===== src/rtl/muldiv_pkg.sv =====
// Shared encodings for the RV32M multiply/divide unit.
package muldiv_pkg;

  localparam int XLEN_DEF = 32;

  localparam logic [6:0] FUNCT7_MULDIV = 7'b0000001;

  localparam logic [2:0] F3_MUL    = 3'b000;
  localparam logic [2:0] F3_MULH   = 3'b001;
  localparam logic [2:0] F3_MULHSU = 3'b010;
  localparam logic [2:0] F3_MULHU  = 3'b011;
  localparam logic [2:0] F3_DIV    = 3'b100;
  localparam logic [2:0] F3_DIVU   = 3'b101;
  localparam logic [2:0] F3_REM    = 3'b110;
  localparam logic [2:0] F3_REMU   = 3'b111;

  typedef enum logic [1:0] {
    IDLE = 2'd0,
    CALC = 2'd1,
    DONE = 2'd2
  } state_e;

endpackage


===== src/rtl/muldiv_core.sv =====
// Iterative unsigned datapath: shift-add multiply or restoring divide,
// one bit per cycle, on operand magnitudes. The 2*XLEN accumulator holds
// {partial product, multiplier} for multiply and {remainder, quotient}
// for divide. acc_next_o exposes the step result so the caller can latch
// the final value on the same edge as the last iteration.
module muldiv_core #(
  parameter int XLEN  = 32,
  parameter int CNT_W = 6
) (
  input  logic              clk_i,
  input  logic              rst_i,
  input  logic              start_i,
  input  logic              run_i,
  input  logic              is_div_i,
  input  logic [XLEN-1:0]   a_i,
  input  logic [XLEN-1:0]   b_i,
  output logic              last_o,
  output logic [2*XLEN-1:0] acc_next_o
);

  logic [2*XLEN-1:0] acc_q, acc_d;
  logic [XLEN-1:0]   op_q;
  logic              is_div_q;
  logic [CNT_W-1:0]  cnt_q;
  logic [XLEN:0]     mul_sum, div_rem, div_diff;

  // One iteration: add-and-shift-right (mul) or shift-left-and-trial-subtract (div)
  always_comb begin
    mul_sum  = {1'b0, acc_q[2*XLEN-1:XLEN]} + (acc_q[0] ? {1'b0, op_q} : '0);
    div_rem  = acc_q[2*XLEN-1:XLEN-1];
    div_diff = div_rem - {1'b0, op_q};
    acc_d    = {mul_sum, acc_q[XLEN-1:1]};
    if (is_div_q) begin
      if (!div_diff[XLEN]) acc_d = {div_diff[XLEN-1:0], acc_q[XLEN-2:0], 1'b1};
      else                 acc_d = {div_rem[XLEN-1:0],  acc_q[XLEN-2:0], 1'b0};
    end
  end

  assign acc_next_o = acc_d;
  assign last_o     = run_i && (cnt_q == CNT_W'(XLEN-1));

  // Operand load on start, then one step per run cycle
  always_ff @(posedge clk_i) begin
    if (rst_i) begin
      acc_q    <= '0;
      op_q     <= '0;
      is_div_q <= 1'b0;
      cnt_q    <= '0;
    end else if (start_i) begin
      acc_q    <= {{XLEN{1'b0}}, a_i};
      op_q     <= b_i;
      is_div_q <= is_div_i;
      cnt_q    <= '0;
    end else if (run_i) begin
      acc_q    <= acc_d;
      cnt_q    <= cnt_q + CNT_W'(1);
    end
  end

endmodule


===== src/rtl/ex_muldiv_unit.sv =====
// EX-stage RV32M unit: decode, special-case shortcut, sign handling,
// FSM sequencing the iterative core, and pipeline stall generation.
import muldiv_pkg::*;

module ex_muldiv_unit #(
  parameter int XLEN  = XLEN_DEF,
  parameter int CNT_W = 6
) (
  input  logic            clk_i,
  input  logic            rst_i,
  input  logic            valid_i,
  input  logic [9:0]      funct_i,
  input  logic [XLEN-1:0] rs1_data_i,
  input  logic [XLEN-1:0] rs2_data_i,
  input  logic            flush_i,
  output logic            stall_o,
  output logic            busy_o,
  output logic            done_o,
  output logic [XLEN-1:0] result_o
);

  localparam logic [XLEN-1:0] INT_MIN = {1'b1, {(XLEN-1){1'b0}}};

  state_e            state_q, state_d;
  logic [2:0]        f3, f3_q;
  logic              is_mop, a_sgn, b_sgn, a_neg, b_neg;
  logic              div0, ovf, special, accept, accept_calc, accept_spec;
  logic [XLEN-1:0]   a_mag, b_mag, spec_res, fix_res, result_q;
  logic              neg_q, negr_q, last, run;
  logic [2*XLEN-1:0] acc, prod;

  assign f3     = funct_i[2:0];
  assign is_mop = (funct_i[9:3] == FUNCT7_MULDIV);
  assign a_sgn  = (f3 == F3_MULH) || (f3 == F3_MULHSU) || (f3 == F3_DIV) || (f3 == F3_REM);
  assign b_sgn  = (f3 == F3_MULH) || (f3 == F3_DIV) || (f3 == F3_REM);
  assign a_neg  = a_sgn && rs1_data_i[XLEN-1];
  assign b_neg  = b_sgn && rs2_data_i[XLEN-1];
  assign a_mag  = a_neg ? (~rs1_data_i + XLEN'(1)) : rs1_data_i;
  assign b_mag  = b_neg ? (~rs2_data_i + XLEN'(1)) : rs2_data_i;

  // Divide-by-zero and INT_MIN/-1 bypass the iterative core entirely
  assign div0    = f3[2] && (rs2_data_i == '0);
  assign ovf     = ((f3 == F3_DIV) || (f3 == F3_REM)) && (rs1_data_i == INT_MIN) && (rs2_data_i == '1);
  assign special = div0 || ovf;

  // Remainder ops (f3[1]=1) return the dividend on /0 and zero on overflow
  always_comb begin
    spec_res = '1;
    if (div0)     spec_res = f3[1] ? rs1_data_i : '1;
    else if (ovf) spec_res = f3[1] ? '0 : INT_MIN;
  end

  assign accept      = (state_q == IDLE) && valid_i && is_mop && !flush_i;
  assign accept_calc = accept && !special;
  assign accept_spec = accept && special;
  assign run         = (state_q == CALC) && !flush_i;

  muldiv_core #(.XLEN(XLEN), .CNT_W(CNT_W)) u_core (
    .clk_i      (clk_i),
    .rst_i      (rst_i),
    .start_i    (accept_calc),
    .run_i      (run),
    .is_div_i   (f3[2]),
    .a_i        (a_mag),
    .b_i        (b_mag),
    .last_o     (last),
    .acc_next_o (acc)
  );

  // Sign fix-up of the final accumulator and selection of the result half
  always_comb begin
    prod    = neg_q ? (~acc + (2*XLEN)'(1)) : acc;
    fix_res = prod[XLEN-1:0];
    unique case (f3_q)
      F3_MUL:                        fix_res = prod[XLEN-1:0];
      F3_MULH, F3_MULHSU, F3_MULHU:  fix_res = prod[2*XLEN-1:XLEN];
      F3_DIV, F3_DIVU:               fix_res = neg_q ? (~acc[XLEN-1:0] + XLEN'(1)) : acc[XLEN-1:0];
      default:                       fix_res = negr_q ? (~acc[2*XLEN-1:XLEN] + XLEN'(1))
                                                      : acc[2*XLEN-1:XLEN];
    endcase
  end

  // State register
  always_ff @(posedge clk_i) begin
    if (rst_i) state_q <= IDLE;
    else       state_q <= state_d;
  end

  // Next state and stall; DONE never re-accepts the instruction still in ID/EX
  always_comb begin
    state_d = state_q;
    stall_o = 1'b0;
    unique case (state_q)
      IDLE: begin
        stall_o = accept;
        if (accept_spec)      state_d = DONE;
        else if (accept_calc) state_d = CALC;
      end
      CALC: begin
        stall_o = 1'b1;
        if (flush_i)   state_d = IDLE;
        else if (last) state_d = DONE;
      end
      default: state_d = IDLE;
    endcase
  end

  // Operation context latched at accept; result updated only on completion
  always_ff @(posedge clk_i) begin
    if (rst_i) begin
      f3_q     <= '0;
      neg_q    <= 1'b0;
      negr_q   <= 1'b0;
      result_q <= '0;
    end else begin
      if (accept_calc) begin
        f3_q   <= f3;
        neg_q  <= a_neg ^ b_neg;
        negr_q <= a_neg;
      end
      if (accept_spec)  result_q <= spec_res;
      else if (last && run) result_q <= fix_res;
    end
  end

  assign busy_o   = (state_q != IDLE);
  assign done_o   = (state_q == DONE);
  assign result_o = result_q;

endmodule


===== config.mk =====
export PLATFORM = ihp-sg13g2
export DESIGN_NAME = ex_muldiv_unit
export DESIGN_NICKNAME = d
export VERILOG_FILES = /design/src/rtl/muldiv_pkg.sv /design/src/rtl/muldiv_core.sv /design/src/rtl/ex_muldiv_unit.sv
export SDC_FILE = /design/constraint.sdc
export NUM_CORES = 1
export LEC_CHECK = 0
export ABC_AREA = 0
export BUFFER_PORTS_ARGS = -buffer_cell sg13g2_buf_1
export CAP_MARGIN = 20
export CELL_PAD_IN_SITES_DETAIL_PLACEMENT = 0
export CELL_PAD_IN_SITES_GLOBAL_PLACEMENT = 1
export CORE_MARGIN = 20
export CORE_UTILIZATION = 50
export DETAILED_ROUTE_END_ITERATION = 6
export GPL_TIMING_DRIVEN = 0
export MAX_ROUTING_LAYER = Metal4
export PLACE_DENSITY_LB_ADDON = 0.25
export SYNTH_ARGS = -nofsm -noshare
export SYNTH_HDL_FRONTEND = slang
export SYNTH_SLANG_ARGS = --single-unit

===== constraint.sdc =====
create_clock -name clk_i -period 9.5 [get_ports clk_i]
set_clock_uncertainty 0.05 [all_clocks]
set_input_delay 1.9 -clock clk_i [delete_from_list [all_inputs] [get_ports clk_i]]
set_output_delay 1.9 -clock clk_i [all_outputs]
set_load 0.03 [all_outputs]

==> flow_summary_export.csv, run 1 <==
group,metric,value,unit
routing,ant_nets,0,
synthesis,main_synth_ff_type,"dfrbpq_1",
die,fp.dieW,299,um
clock_network,clk_latency,0.39,ns
pwr,fin_total_pwr,1.66,mW
grt,antenna_violations_before_repair,0,
routing,post_drt_wl_per_cell,35.3,um
die,die_area,0.0895,mm2
sta,achievable-frequency,169,MHz
hold_path,hold_depth,2,
worst_setup_path,reg2reg_to,"result_o[28]",
grt,grtUsageTotal,22.8,%
routing,detail_route.wirelength,115,mm
worst_setup_path,reg2reg_setup_slack,3.60,ns
final_layout,final_stage_net_count,3332,
final_layout,area_delta_synth_final,13.3,%
sta,final-setup-viol-count,0,
grt,first_global_vias,21476,
worst_setup_path,crit_path_top_delay_cell,"buf_1",
sta,final.setup.tns,0,ns
synthesis,synth_area_leader_cell,"dfrbpq_1",
grt,maximum_number_of_pins_on_one_net_before_global_route_repair,17,
worst_setup_path,critical_path_peak_fanout,8,
routing,drt_drc_violations_left,0,
routing,wl_metal4,11.8,mm
sta,rsz0062_at_grt,"false",
worst_setup_path,r2r_start,"u_core.acc_q[0]",
synthesis,yosys_warning_count,1,
sta,fanout_violations,1,
synthesis,synth_area_leaders,"dfrbpq_1 (21%), a21oi_1 (6.8%), nand2_1 (6.8%)",
synthesis,syn_inst,2804,
clock_network,clk_transition_reported_paths,0.03,ns
grt,gr-total-overflow,0,
run,maxCapViolations,0,
synthesis,synth_sequential_area_ratio,20.6,%
hold_path,worst_hold_path.endpoint,"result_o[0]",
routing,first_pass_iters,5,
synthesis,syn-cell-area,0.0336,mm2
grt,wire_length_of_the_first_global_routing_pass,166,mm
synthesis,top_cell_types_by_occurrence_after_synthesis,"nand2_1 (313), a21oi_1 (253), nor2_1 (247)",
routing,metal3_wirelength,53.0,mm
sta,worst-slew-pin-transition,0.497,ns
clock_network,cts_sinks,141,
placed_design,hpwlAfterDp,97.5,mm
die,boundary_pins,113,
clock_network,post_cts_resize_count,0,
final_layout,antenna_cells,0,
worst_setup_path,crit_path_arrival_time,6.10,ns
clock_network,hold_buffers,0,
worst_setup_path,endpoint_kind,"flop",
synthesis,syn-mean-instance-area,12.0,um2
sta,finalMaxSlewViolations,0,
worst_setup_path,critical-path-max-stage-delay,0.28,ns
sta,worst_case_headroom_to_the_max_slew_limit,80.2,%
worst_setup_path,crit_path_frequent_cell,"buf_1",
pwr,peak_supply_drop,4.06,mV
routing,num_vias,22660,
routing,via_per_inst,6.94,
final_layout,drive_above_1_share,9.22,%
clock_network,ctsLongestPathBuffers,3,
die,initial_core_util,51.3,%
status,outcome,"finished, violations left",
routing,drt_iter0_drc,2191,
synthesis,ys_seq_elements,141,
worst_setup_path,timing_worst_setup_path_type,"flop to flop",
clock_network,cts_post_setup_buffers_inserted,0,
die,floorplan.tapcells,0,
die,die_height,299,um
clock_network,ctsHtreeMaxLevel,5,
worst_setup_path,worstSetupStartpointType,"flop",
pwr,total_leakage_power,1880,nW
sta,report.final.hold_viol_count,0,
sta,timing.final.crit_share,62.1,%
placed_design,buffer_ports.inserted,78,
hold_path,min_from,"result_o[0]",
die,core_region_area,0.0655,mm2
synthesis,most_instantiated_library_cell_after_synthesis,"nand2_1",
clock_network,cts_tree,"built",
hold_path,worst_hold_path_type,"flop to flop",
worst_setup_path,worst-endpoint-required,9.70,ns
clock_network,tritoncts.num_buffers,49,
synthesis,ys_types,42,
status,failing_checks,"max-fanout violations",
worst_setup_path,number_of_cell_instances_on_the_worst_register_to_register_path,29,
routing,wl_metal2,50.3,mm
synthesis,synth_top_area_share,20.6,%
placed_design,place_congestion,0.734,
pwr,pwr_density_cell,43.6,mW/mm2
clock_network,clock_tree.root_cell,"buf_8",
sta,finalWorstPathRequiredPeriod,5.90,ns
die,rows,67,
-- area by class of cell --
class	count	area (um2)
Tie cell	141	1020
Inverter	89	494
Buffer	388	4020
Fill cell	3891	27500
Clock buffer	49	1500
Timing Repair Buffer	259	1880
Sequential cell	141	6910
Multi-Input combinational cell	2185	22200
Clock inverter	13	70.8
-- layer usage --
layer,part of all wire (%),GRT usage [%]
Metal2,44,38.5
Metal5,0,-
Metal3,46,27.1
Metal4,10,1.65
-- worst max-delay path: cells and delay by family, from the launching register on --
| kind | cells | cell delay (ns) |
|---|---|---|
| simple gates | 5 | 0.69 |
| mux | 1 | 0.22 |
| flops | 1 | 0.18 |
| buf+inv | 20 | 4.14 |
| compound gates | 3 | 0.44 |
-- power by group --
| part | total (mW) | internal [mW] | switching, mW |
|---|---|---|---|
| registers | 0.805 | 0.804 | 0.000138 |
| clock network | 0.749 | 0.504 | 0.243 |
| logic | 0.105 | 0.0354 | 0.0696 |
-- state kept, by name, summed over array words and instances (netlist names) --
name / count
f3_q: 2
neg_q: 1
negr_q: 1
result_o: 32
state_q: 2
u_core.acc_q: 64
u_core.cnt_q: 6
u_core.is_div_q: 1
u_core.op_q: 32
-- stage by stage --
step | hold slack, ns | instances | setup slack [ns] | util [%] | instance area, um2
2_1_floorplan | 0.232 | 2944 | 5.10 | - | 34600
3_3_place_gp | 0.244 | 3022 | 4.63 | 53.7 | 35200
3_5_place_dp | 0.247 | 3203 | 3.84 | 55.7 | 36500
4_1_cts | 0.255 | 3265 | 3.80 | 58.1 | 38100
5_1_grt | 0.267 | 3265 | 3.37 | 58.1 | 38100
6_report | 0.255 | 3265 | 3.60 | 58.1 | 38100
-- how the worst max path moves through the flow --
stage                     from               to  cells past startpoint
2_1_floorplan          flush_i          stall_o                      5
3_3_place_gp     rs2_data_i[0]  u_core.op_q[29]                     18
3_5_place_dp   u_core.acc_q[0]     result_o[28]                     29
4_1_cts        u_core.acc_q[0]     result_o[28]                     29
5_1_grt        u_core.acc_q[0]     result_o[28]                     29
6_report       u_core.acc_q[0]     result_o[28]                     29
-- kinds of logic (layout without fill, tap and decap cells) --
group | after synthesis | after routing | synth area share [%]
other | 1 | 141 | 0.0216
AND/OR/NAND/NOR | 1238 | 1238 | 33.6
flip-flops | 141 | 141 | 20.6
XOR/XNOR | 198 | 198 | 8.56
AO/OA/AOI/OAI | 697 | 697 | 21.0
buffers and inverters | 477 | 798 | 13.4
multiplexers | 52 | 52 | 2.81
-- cell usage in the layout, fill, tap and decap left out, drive strengths merged, types with 59 or more instances in the layout --
cell	count
a22oi	75
nor2	250
nor3	103
a221oi	76
tiehi	141
nand2	316
nor4	82
a21oi	256
nand3	64
inv	102
xor2	59
xnor2	139
nor2b	77
nand2b	85
o21ai	246
dfrbpq	141
buf	696
Note: power is estimated with default switching activity, not from simulation.
==> run 2: changes to the inputs <==
- ABC_AREA: 0 -> 1
- CORE_UTILIZATION: 50 -> 43
- clock period: 9.5 -> 5.3 ns (I/O delays scaled with it)
==> run 2 against run 1 <==
The run still ends with max-fanout violations unresolved. Routed wire length down 25%. Combinational power up 120%. Highest routed layer unchanged. Cell count down 14%. Worst setup slack worse by 3.3 ns. Sequential power up 79%. Clock power up 79%. Critical path depth up 15. Worst hold slack better by 0.00059 ns. Sequential cell count unchanged. Synthesized area down 16%.
==> flow_summary_export.csv, run 2 <==
group,metric,value,unit
grt,antenna_violations_before_repair,0,
synthesis,syn_inst,2407,
sta,worst-slew-pin-transition,0.448,ns
die,boundary_pins,113,
final_layout,final_stage_net_count,2882,
synthesis,top_cell_types_by_occurrence_after_synthesis,"nand2_1 (351), a21oi_1 (312), inv_1 (257)",
synthesis,synth_area_leaders,"dfrbpq_1 (24%), a21oi_1 (10%), nand2_1 (9.0%)",
synthesis,main_synth_ff_type,"dfrbpq_1",
final_layout,register_area,0.00691,mm2
status,outcome,"finished, violations left",
worst_setup_path,reg2reg_to,"result_o[27]",
hold_path,worst_hold_path_type,"flop to flop",
final_layout,max_flop_register,"u_core.acc_q",
worst_setup_path,number_of_cell_instances_on_the_worst_register_to_register_path,49,
worst_setup_path,endpoint_kind,"flop",
routing,first_pass_iters,5,
grt,maximum_number_of_pins_on_one_net_before_global_route_repair,17,
die,die_height,296,um
worst_setup_path,critical-path-max-stage-delay,0.17,ns
die,die_area,0.0877,mm2
worst_setup_path,crit_path_top_delay_cell,"nand2b_1",
clock_network,cts_tree,"built",
routing,ant_nets,0,
grt,grtUsageTotal,17.4,%
die,core_region_area,0.0648,mm2
hold_path,hold_depth,2,
final_layout,multi_input_area,0.0168,mm2
status,failing_checks,"max-fanout violations",
synthesis,ys_seq_elements,141,
worst_setup_path,reg2reg_setup_slack,0.47,ns
grt,gr-total-overflow,0,
clock_network,tritoncts.num_buffers,49,
placed_design,place_congestion,0.703,
routing,num_vias,17142,
clock_network,cts_sinks,141,
grt,wire_length_of_the_first_global_routing_pass,125,mm
sta,final-setup-viol-count,0,
routing,drt_drc_violations_left,0,
final_layout,count_of_filler_cells_inserted_in_the_layout,4078,
worst_setup_path,crit_path_arrival_time,5.17,ns
worst_setup_path,worst-endpoint-required,5.50,ns
pwr,peak_supply_drop,6.98,mV
routing,post_drt_wl_per_cell,30.5,um
die,floorplan.tapcells,0,
clock_network,ctsHtreeMaxLevel,5,
worst_setup_path,timing_worst_setup_path_type,"input pin to flop",
worst_setup_path,critical_path_peak_fanout,8,
clock_network,hold_buffers,0,
die,initial_core_util,43.5,%
final_layout,area_delta_synth_final,14.6,%
worst_setup_path,destination_of_the_critical_timing_path,"u_core.acc_q[58]",
grt,first_global_vias,17050,
pwr,pwr_density_cell,93.0,mW/mm2
final_layout,antenna_cells,0,
worst_setup_path,worstSetupStartpointType,"input pin",
sta,achievable-frequency,201,MHz
clock_network,clk_latency,0.38,ns
synthesis,most_instantiated_library_cell_after_synthesis,"nand2_1",
final_layout,utilization,49.9,%
final_layout,drive_above_1_share,11.7,%
sta,fanout_violations,1,
routing,via_per_inst,6.09,
synthesis,synth_top_area_share,24.5,%
die,rows,67,
clock_network,ctsLongestPathBuffers,3,
hold_path,min_from,"result_o[31]",
sta,hold_ws,0.256,ns
sta,timing.final.crit_share,93.6,%
placed_design,buffer_ports.inserted,101,
routing,drt_iter0_drc,1021,
sta,report.final.hold_viol_count,0,
sta,finalWorstPathRequiredPeriod,4.96,ns
clock_network,clk_transition_reported_paths,0.03,ns
synthesis,synth_sequential_area_ratio,24.5,%
final_layout,largest_register_ffs,64,
worst_setup_path,r2r_start,"u_core.op_q[0]",
synthesis,ys_types,39,
final_layout,layout_commonest_cell,"nand2_1",
final_layout,most_used_cells_in_the_layout_excluding_fill_and_tap_cells,"nand2_1 (351), a21oi_1 (312), buf_1 (276)",
pwr,total_leakage_power,2180,nW
die,fp.dieW,296,um
synthesis,synth_area_leader_cell,"dfrbpq_1",
synthesis,yosys_warning_count,1,
synthesis,syn-mean-instance-area,11.7,um2
synthesis,syn-cell-area,0.0282,mm2
worst_setup_path,worst_setup_path_startpoint,"rs1_data_i[0]",
run,maxCapViolations,0,
clock_network,clock_tree.root_cell,"buf_8",
sta,worst_case_headroom_to_the_max_slew_limit,82.1,%
placed_design,hpwlAfterDp,72.7,mm
sta,finalMaxSlewViolations,0,
routing,detail_route.wirelength,85.8,mm
run 2: cell count changes after synthesis, moves of 46 or more:
cell	before	now
a22oi_1	75	25
a21oi_1	253	312
nand3_1	64	148
buf_4	63	10
and2_1	58	9
a221oi_1	76	28
inv_1	86	257
nand4_1	57	11
buf_2	104	16
nand2_2	3	83
nor4_1	58	7
mux2_1	52	0
or2_1	46	0
buf_1	195	75
run 2: through the flow:
stage          std cells  TNS, ns  cell area (um2)  setup slack (ns)  power [mW]
2_1_floorplan       2547        0            29200              1.16        1.59
3_3_place_gp        2648        0            30000             0.289        1.67
3_5_place_dp        2752   -18.02            30700            -0.430        1.68
4_1_cts             2814        0            32300             0.178        3.01
5_1_grt             2815  -0.0145            32300           -0.0101        3.09
6_report            2815        0            32300             0.337        3.01
run 2: worst max-delay path, delay by kind of cell:
| family | cells | cell delay [ns] |
|---|---|---|
| AO/OA/AOI/OAI | 2 | 0.16 |
| AND/OR/NAND/NOR | 26 | 2.72 |
| buffers and inverters | 16 | 1.20 |
run 2: how the worst min path moves through the flow:
stage | end | slack [ns]
finish | result_o[31] | 0.26
global route | result_o[31] | 0.27
CTS | result_o[31] | 0.27
detailed placement | result_o[31] | 0.26
global placement | u_core.cnt_q[5] | 0.25
floorplan | u_core.cnt_q[5] | 0.24
run 2: area by class of cell:
cell class                      instances  share of cell area [%]
Sequential cell                       141                    21.4
Tie cell                              141                    3.17
Clock buffer                           49                    4.65
Buffer                                176                    8.83
Clock inverter                         13                   0.219
Timing Repair Buffer                  206                    4.67
Multi-Input combinational cell       1806                    52.0
Inverter                              283                    5.07
run 2: repair_timing:
action / CTS / global route
gates cloned: 0 / 0
resized for setup: 1 / 8
pin swaps: 0 / 1
endpoints found under the hold margin: 0 / 0
endpoints found under the setup margin: 1 / 63
setup buffers: 0 / 1
run 2: per-layer routing:
metal / part of all wire [%] / global-route usage (%) / wire (um)
Metal4: 5.5 / 0.881 / 4740
Metal5: 0 / - / 0
Metal2: 46 / 27.9 / 39300
Metal3: 49 / 22.2 / 41800
run 2: cell families (layout without fill, tap and decap cells):
logic type,count (synthesis),in the layout,share of synthesized area (%)
compound gates,591,591,20.1
xor+xnor,123,123,6.33
buf+inv,459,727,15.9
flops,141,141,24.5
other cells,1,141,0.0257
simple gates,1092,1092,33.1
run 2: power breakdown:
part	internal, mW	switching (mW)
Combinational	0.0790	0.147
Clock	0.903	0.432
Sequential	1.44	0.000545
==> run 3: changes to the inputs <==
- CORE_UTILIZATION: 43 -> 44
- CTS_BUF_LIST: unset -> sg13g2_buf_8
==> run 3 against run 2 <==
Routed wire length shrank 0.39%. The run still ends with max-fanout violations unresolved. Sequential share of layout area grew 0.20 points. Critical endpoint is now u_core.acc_q[62]. Largest power group unchanged. Sequential power is essentially flat.
==> flow_summary_export.csv, run 3 (synthesis gave the netlist of run 2 again) <==
group,metric,value,unit
status,outcome,"finished, violations left",
status,failing_checks,"max-fanout violations",
grt,grtUsageTotal,17.9,%
run,maxCapViolations,0,
routing,post_drt_wl_per_cell,30.3,um
hold_path,worst_hold_path.endpoint,"u_core.cnt_q[5]",
final_layout,final_stage_net_count,2889,
sta,fanout_violations,1,
worst_setup_path,number_of_cell_instances_on_the_worst_register_to_register_path,48,
sta,finalWorstPathRequiredPeriod,4.97,ns
clock_network,ctsLongestPathBuffers,3,
final_layout,most_used_cells_in_the_layout_excluding_fill_and_tap_cells,"nand2_1 (351), a21oi_1 (312), buf_1 (284)",
sta,timing.final.crit_share,93.8,%
grt,first_global_vias,17103,
die,die_area,0.0860,mm2
clock_network,cts_sinks,141,
worst_setup_path,reg2reg_to,"result_o[27]",
pwr,share_seq_of_total_power,52.5,%
final_layout,largest_register_ffs,64,
final_layout,antenna_cells,0,
placed_design,buffer_ports.inserted,101,
routing,num_vias,17167,
grt,maximum_number_of_pins_on_one_net_before_global_route_repair,17,
routing,detail_route.wirelength,85.5,mm
worst_setup_path,endpoint_kind,"flop",
die,core_region_area,0.0631,mm2
die,boundary_pins,113,
sta,report.final.hold_viol_count,0,
worst_setup_path,critical_path.n_buffers_inverters,17,
final_layout,max_flop_register,"u_core.acc_q",
pwr,power_frac_clock,39.3,%
final_layout,count_of_filler_cells_inserted_in_the_layout,4007,
worst_setup_path,reg2reg_setup_slack,0.46,ns
pwr,total_leakage_power,2080,nW
worst_setup_path,worstSetupStartpointType,"input pin",
placed_design,place_congestion,0.678,
worst_setup_path,timing_worst_setup_path_type,"input pin to flop",
final_layout,area_delta_synth_final,13.5,%
pwr,pwr_density_cell,85.9,mW/mm2
die,die_height,293,um
clock_network,clock_tree.root_cell,"buf_8",
placed_design,hpwlAfterDp,72.1,mm
grt,gr-total-overflow,0,
final_layout,multi_input_area,0.0168,mm2
die,initial_core_util,44.7,%
routing,ant_nets,0,
worst_setup_path,r2r_start,"u_core.op_q[0]",
final_layout,finalNonFillerCells,2822,
routing,drt_iter0_drc,1212,
die,fp.dieW,293,um
worst_setup_path,crit_path_frequent_cell,"nor2_2",
clock_network,ctsHtreeMaxLevel,5,
grt,groute.layer.metal4.usage,0.717,%
sta,final.setup.tns,0,ns
clock_network,clk_transition_reported_paths,0.03,ns
clock_network,cts_tree,"built",
die,floorplan.tapcells,0,
hold_path,worst_hold_path_type,"flop to flop",
worst_setup_path,critical_path_peak_fanout,8,
grt,global_route.usage.metal2,28.8,%
sta,worst_case_headroom_to_the_max_slew_limit,82.3,%
pwr,power_frac_comb,8.2,%
placed_design,placedCellCount,2752,
final_layout,register_area,0.00691,mm2
grt,grt_util_metal3,22.9,%
worst_setup_path,crit_family,"simple AND/OR/NAND/NOR gates",
pwr,net-switching-power,543,uW
pwr,peak_supply_drop,2.53,mV
clock_network,clk_latency,0.32,ns
die,rows,66,
worst_setup_path,crit_path_top_delay_cell,"nor4_2",
sta,final-setup-viol-count,0,
sta,achievable-frequency,201,MHz
worst_setup_path,worst-endpoint-required,5.43,ns
worst_setup_path,crit_path_arrival_time,5.11,ns
routing,drt_drc_violations_left,0,
pwr,switching_share,19.7,%
hold_path,min_from,"u_core.cnt_q[5]",
sta,finalMaxSlewViolations,0,
pwr,internal-power,2.21,mW
final_layout,drive_above_1_share,11.7,%
grt,grt_most_used_layer,"Metal2",
sta,worst-slew-pin-transition,0.445,ns
routing,first_pass_iters,5,
worst_setup_path,critical-path-max-stage-delay,0.22,ns
clock_network,tritoncts.num_buffers,49,
final_layout,layout_commonest_cell,"nand2_1",
grt,wire_length_of_the_first_global_routing_pass,124,mm
pwr,fin_total_pwr,2.75,mW
grt,antenna_violations_before_repair,0,
routing,via_per_inst,6.08,
hold_path,hold_depth,2,
-- run 3: cell count changes in the layout (fill, tap and decap cells not counted) --
cell	previous run	this run
buf_16	28	12
buf_8	95	111
buf_1	276	284
buf_2	20	19
nor2_1	241	240
nor2_2	27	28
-- run 3: layer usage --
layer	up-vias	part of all wire, %	wire length (um)
Metal5	-	0	0
Metal4	0	6.1	5190
Metal3	646	49	41700
Metal2	7910	45	38600
Metal1	8611	-	-
-- run 3: final cells by class --
cell class	instances	share of cell area, %
inverter	283	5.12
tie	141	3.19
buffer	176	8.92
sequential	141	21.6
timing repair buffer	213	4.87
clock inverter	13	0.221
clock buffer	49	3.61
multi-input combinational	1806	52.5
-- run 3: metrics by stage --
stage | area (um2) | utilization [%] | hold WS (ns) | setup slack, ns
detailed placement | 30700 | 48.7 | 0.263 | -0.464
global route | 32000 | 50.8 | 0.293 | -0.0260
finish | 32000 | 50.8 | 0.267 | 0.327
CTS | 31900 | 50.6 | 0.271 | 0.0647
floorplan | 29200 | - | 0.238 | 1.16
global placement | 30000 | 47.5 | 0.249 | 0.311
-- run 3: how the worst max path moves through the flow --
stage | start | to | slack [ns] | cells after the start
detailed placement | rs1_data_i[0] | u_core.acc_q[62] | -0.46 | 44
floorplan | rs1_data_i[1] | u_core.acc_q[34] | 1.16 | 41
global placement | rs1_data_i[0] | result_o[31] | 0.31 | 39
CTS | rs1_data_i[0] | u_core.acc_q[62] | 0.06 | 44
global route | rs2_data_i[0] | u_core.acc_q[62] | -0.03 | 43
finish | rs2_data_i[0] | u_core.acc_q[62] | 0.33 | 43
-- run 3: power by group through the flow --
stage | combinational, mW | sequential [mW] | clock [mW]
floorplan | 0.139 | 1.46 | 0
global placement | 0.212 | 1.46 | 0
detailed placement | 0.222 | 1.46 | 0
CTS | 0.223 | 1.44 | 1.09
global route | 0.248 | 1.44 | 1.14
finish | 0.226 | 1.44 | 1.08
-- run 3: worst min-delay path: cells and delay by family, from the launching register on --
family          cells  cell delay [ns]
compound gates      1             0.06
flops               1             0.18
simple gates        1             0.04
-- run 3: repair_timing --
| action | in CTS | in global routing |
|---|---|---|
| setup endpoints to repair | 25 | 91 |
| hold endpoints to repair | 0 | 0 |
| gates resized for setup | 1 | 8 |
| hold buffers | 0 | 0 |
| pin swaps | 0 | 6 |
| setup buffers | 0 | 8 |
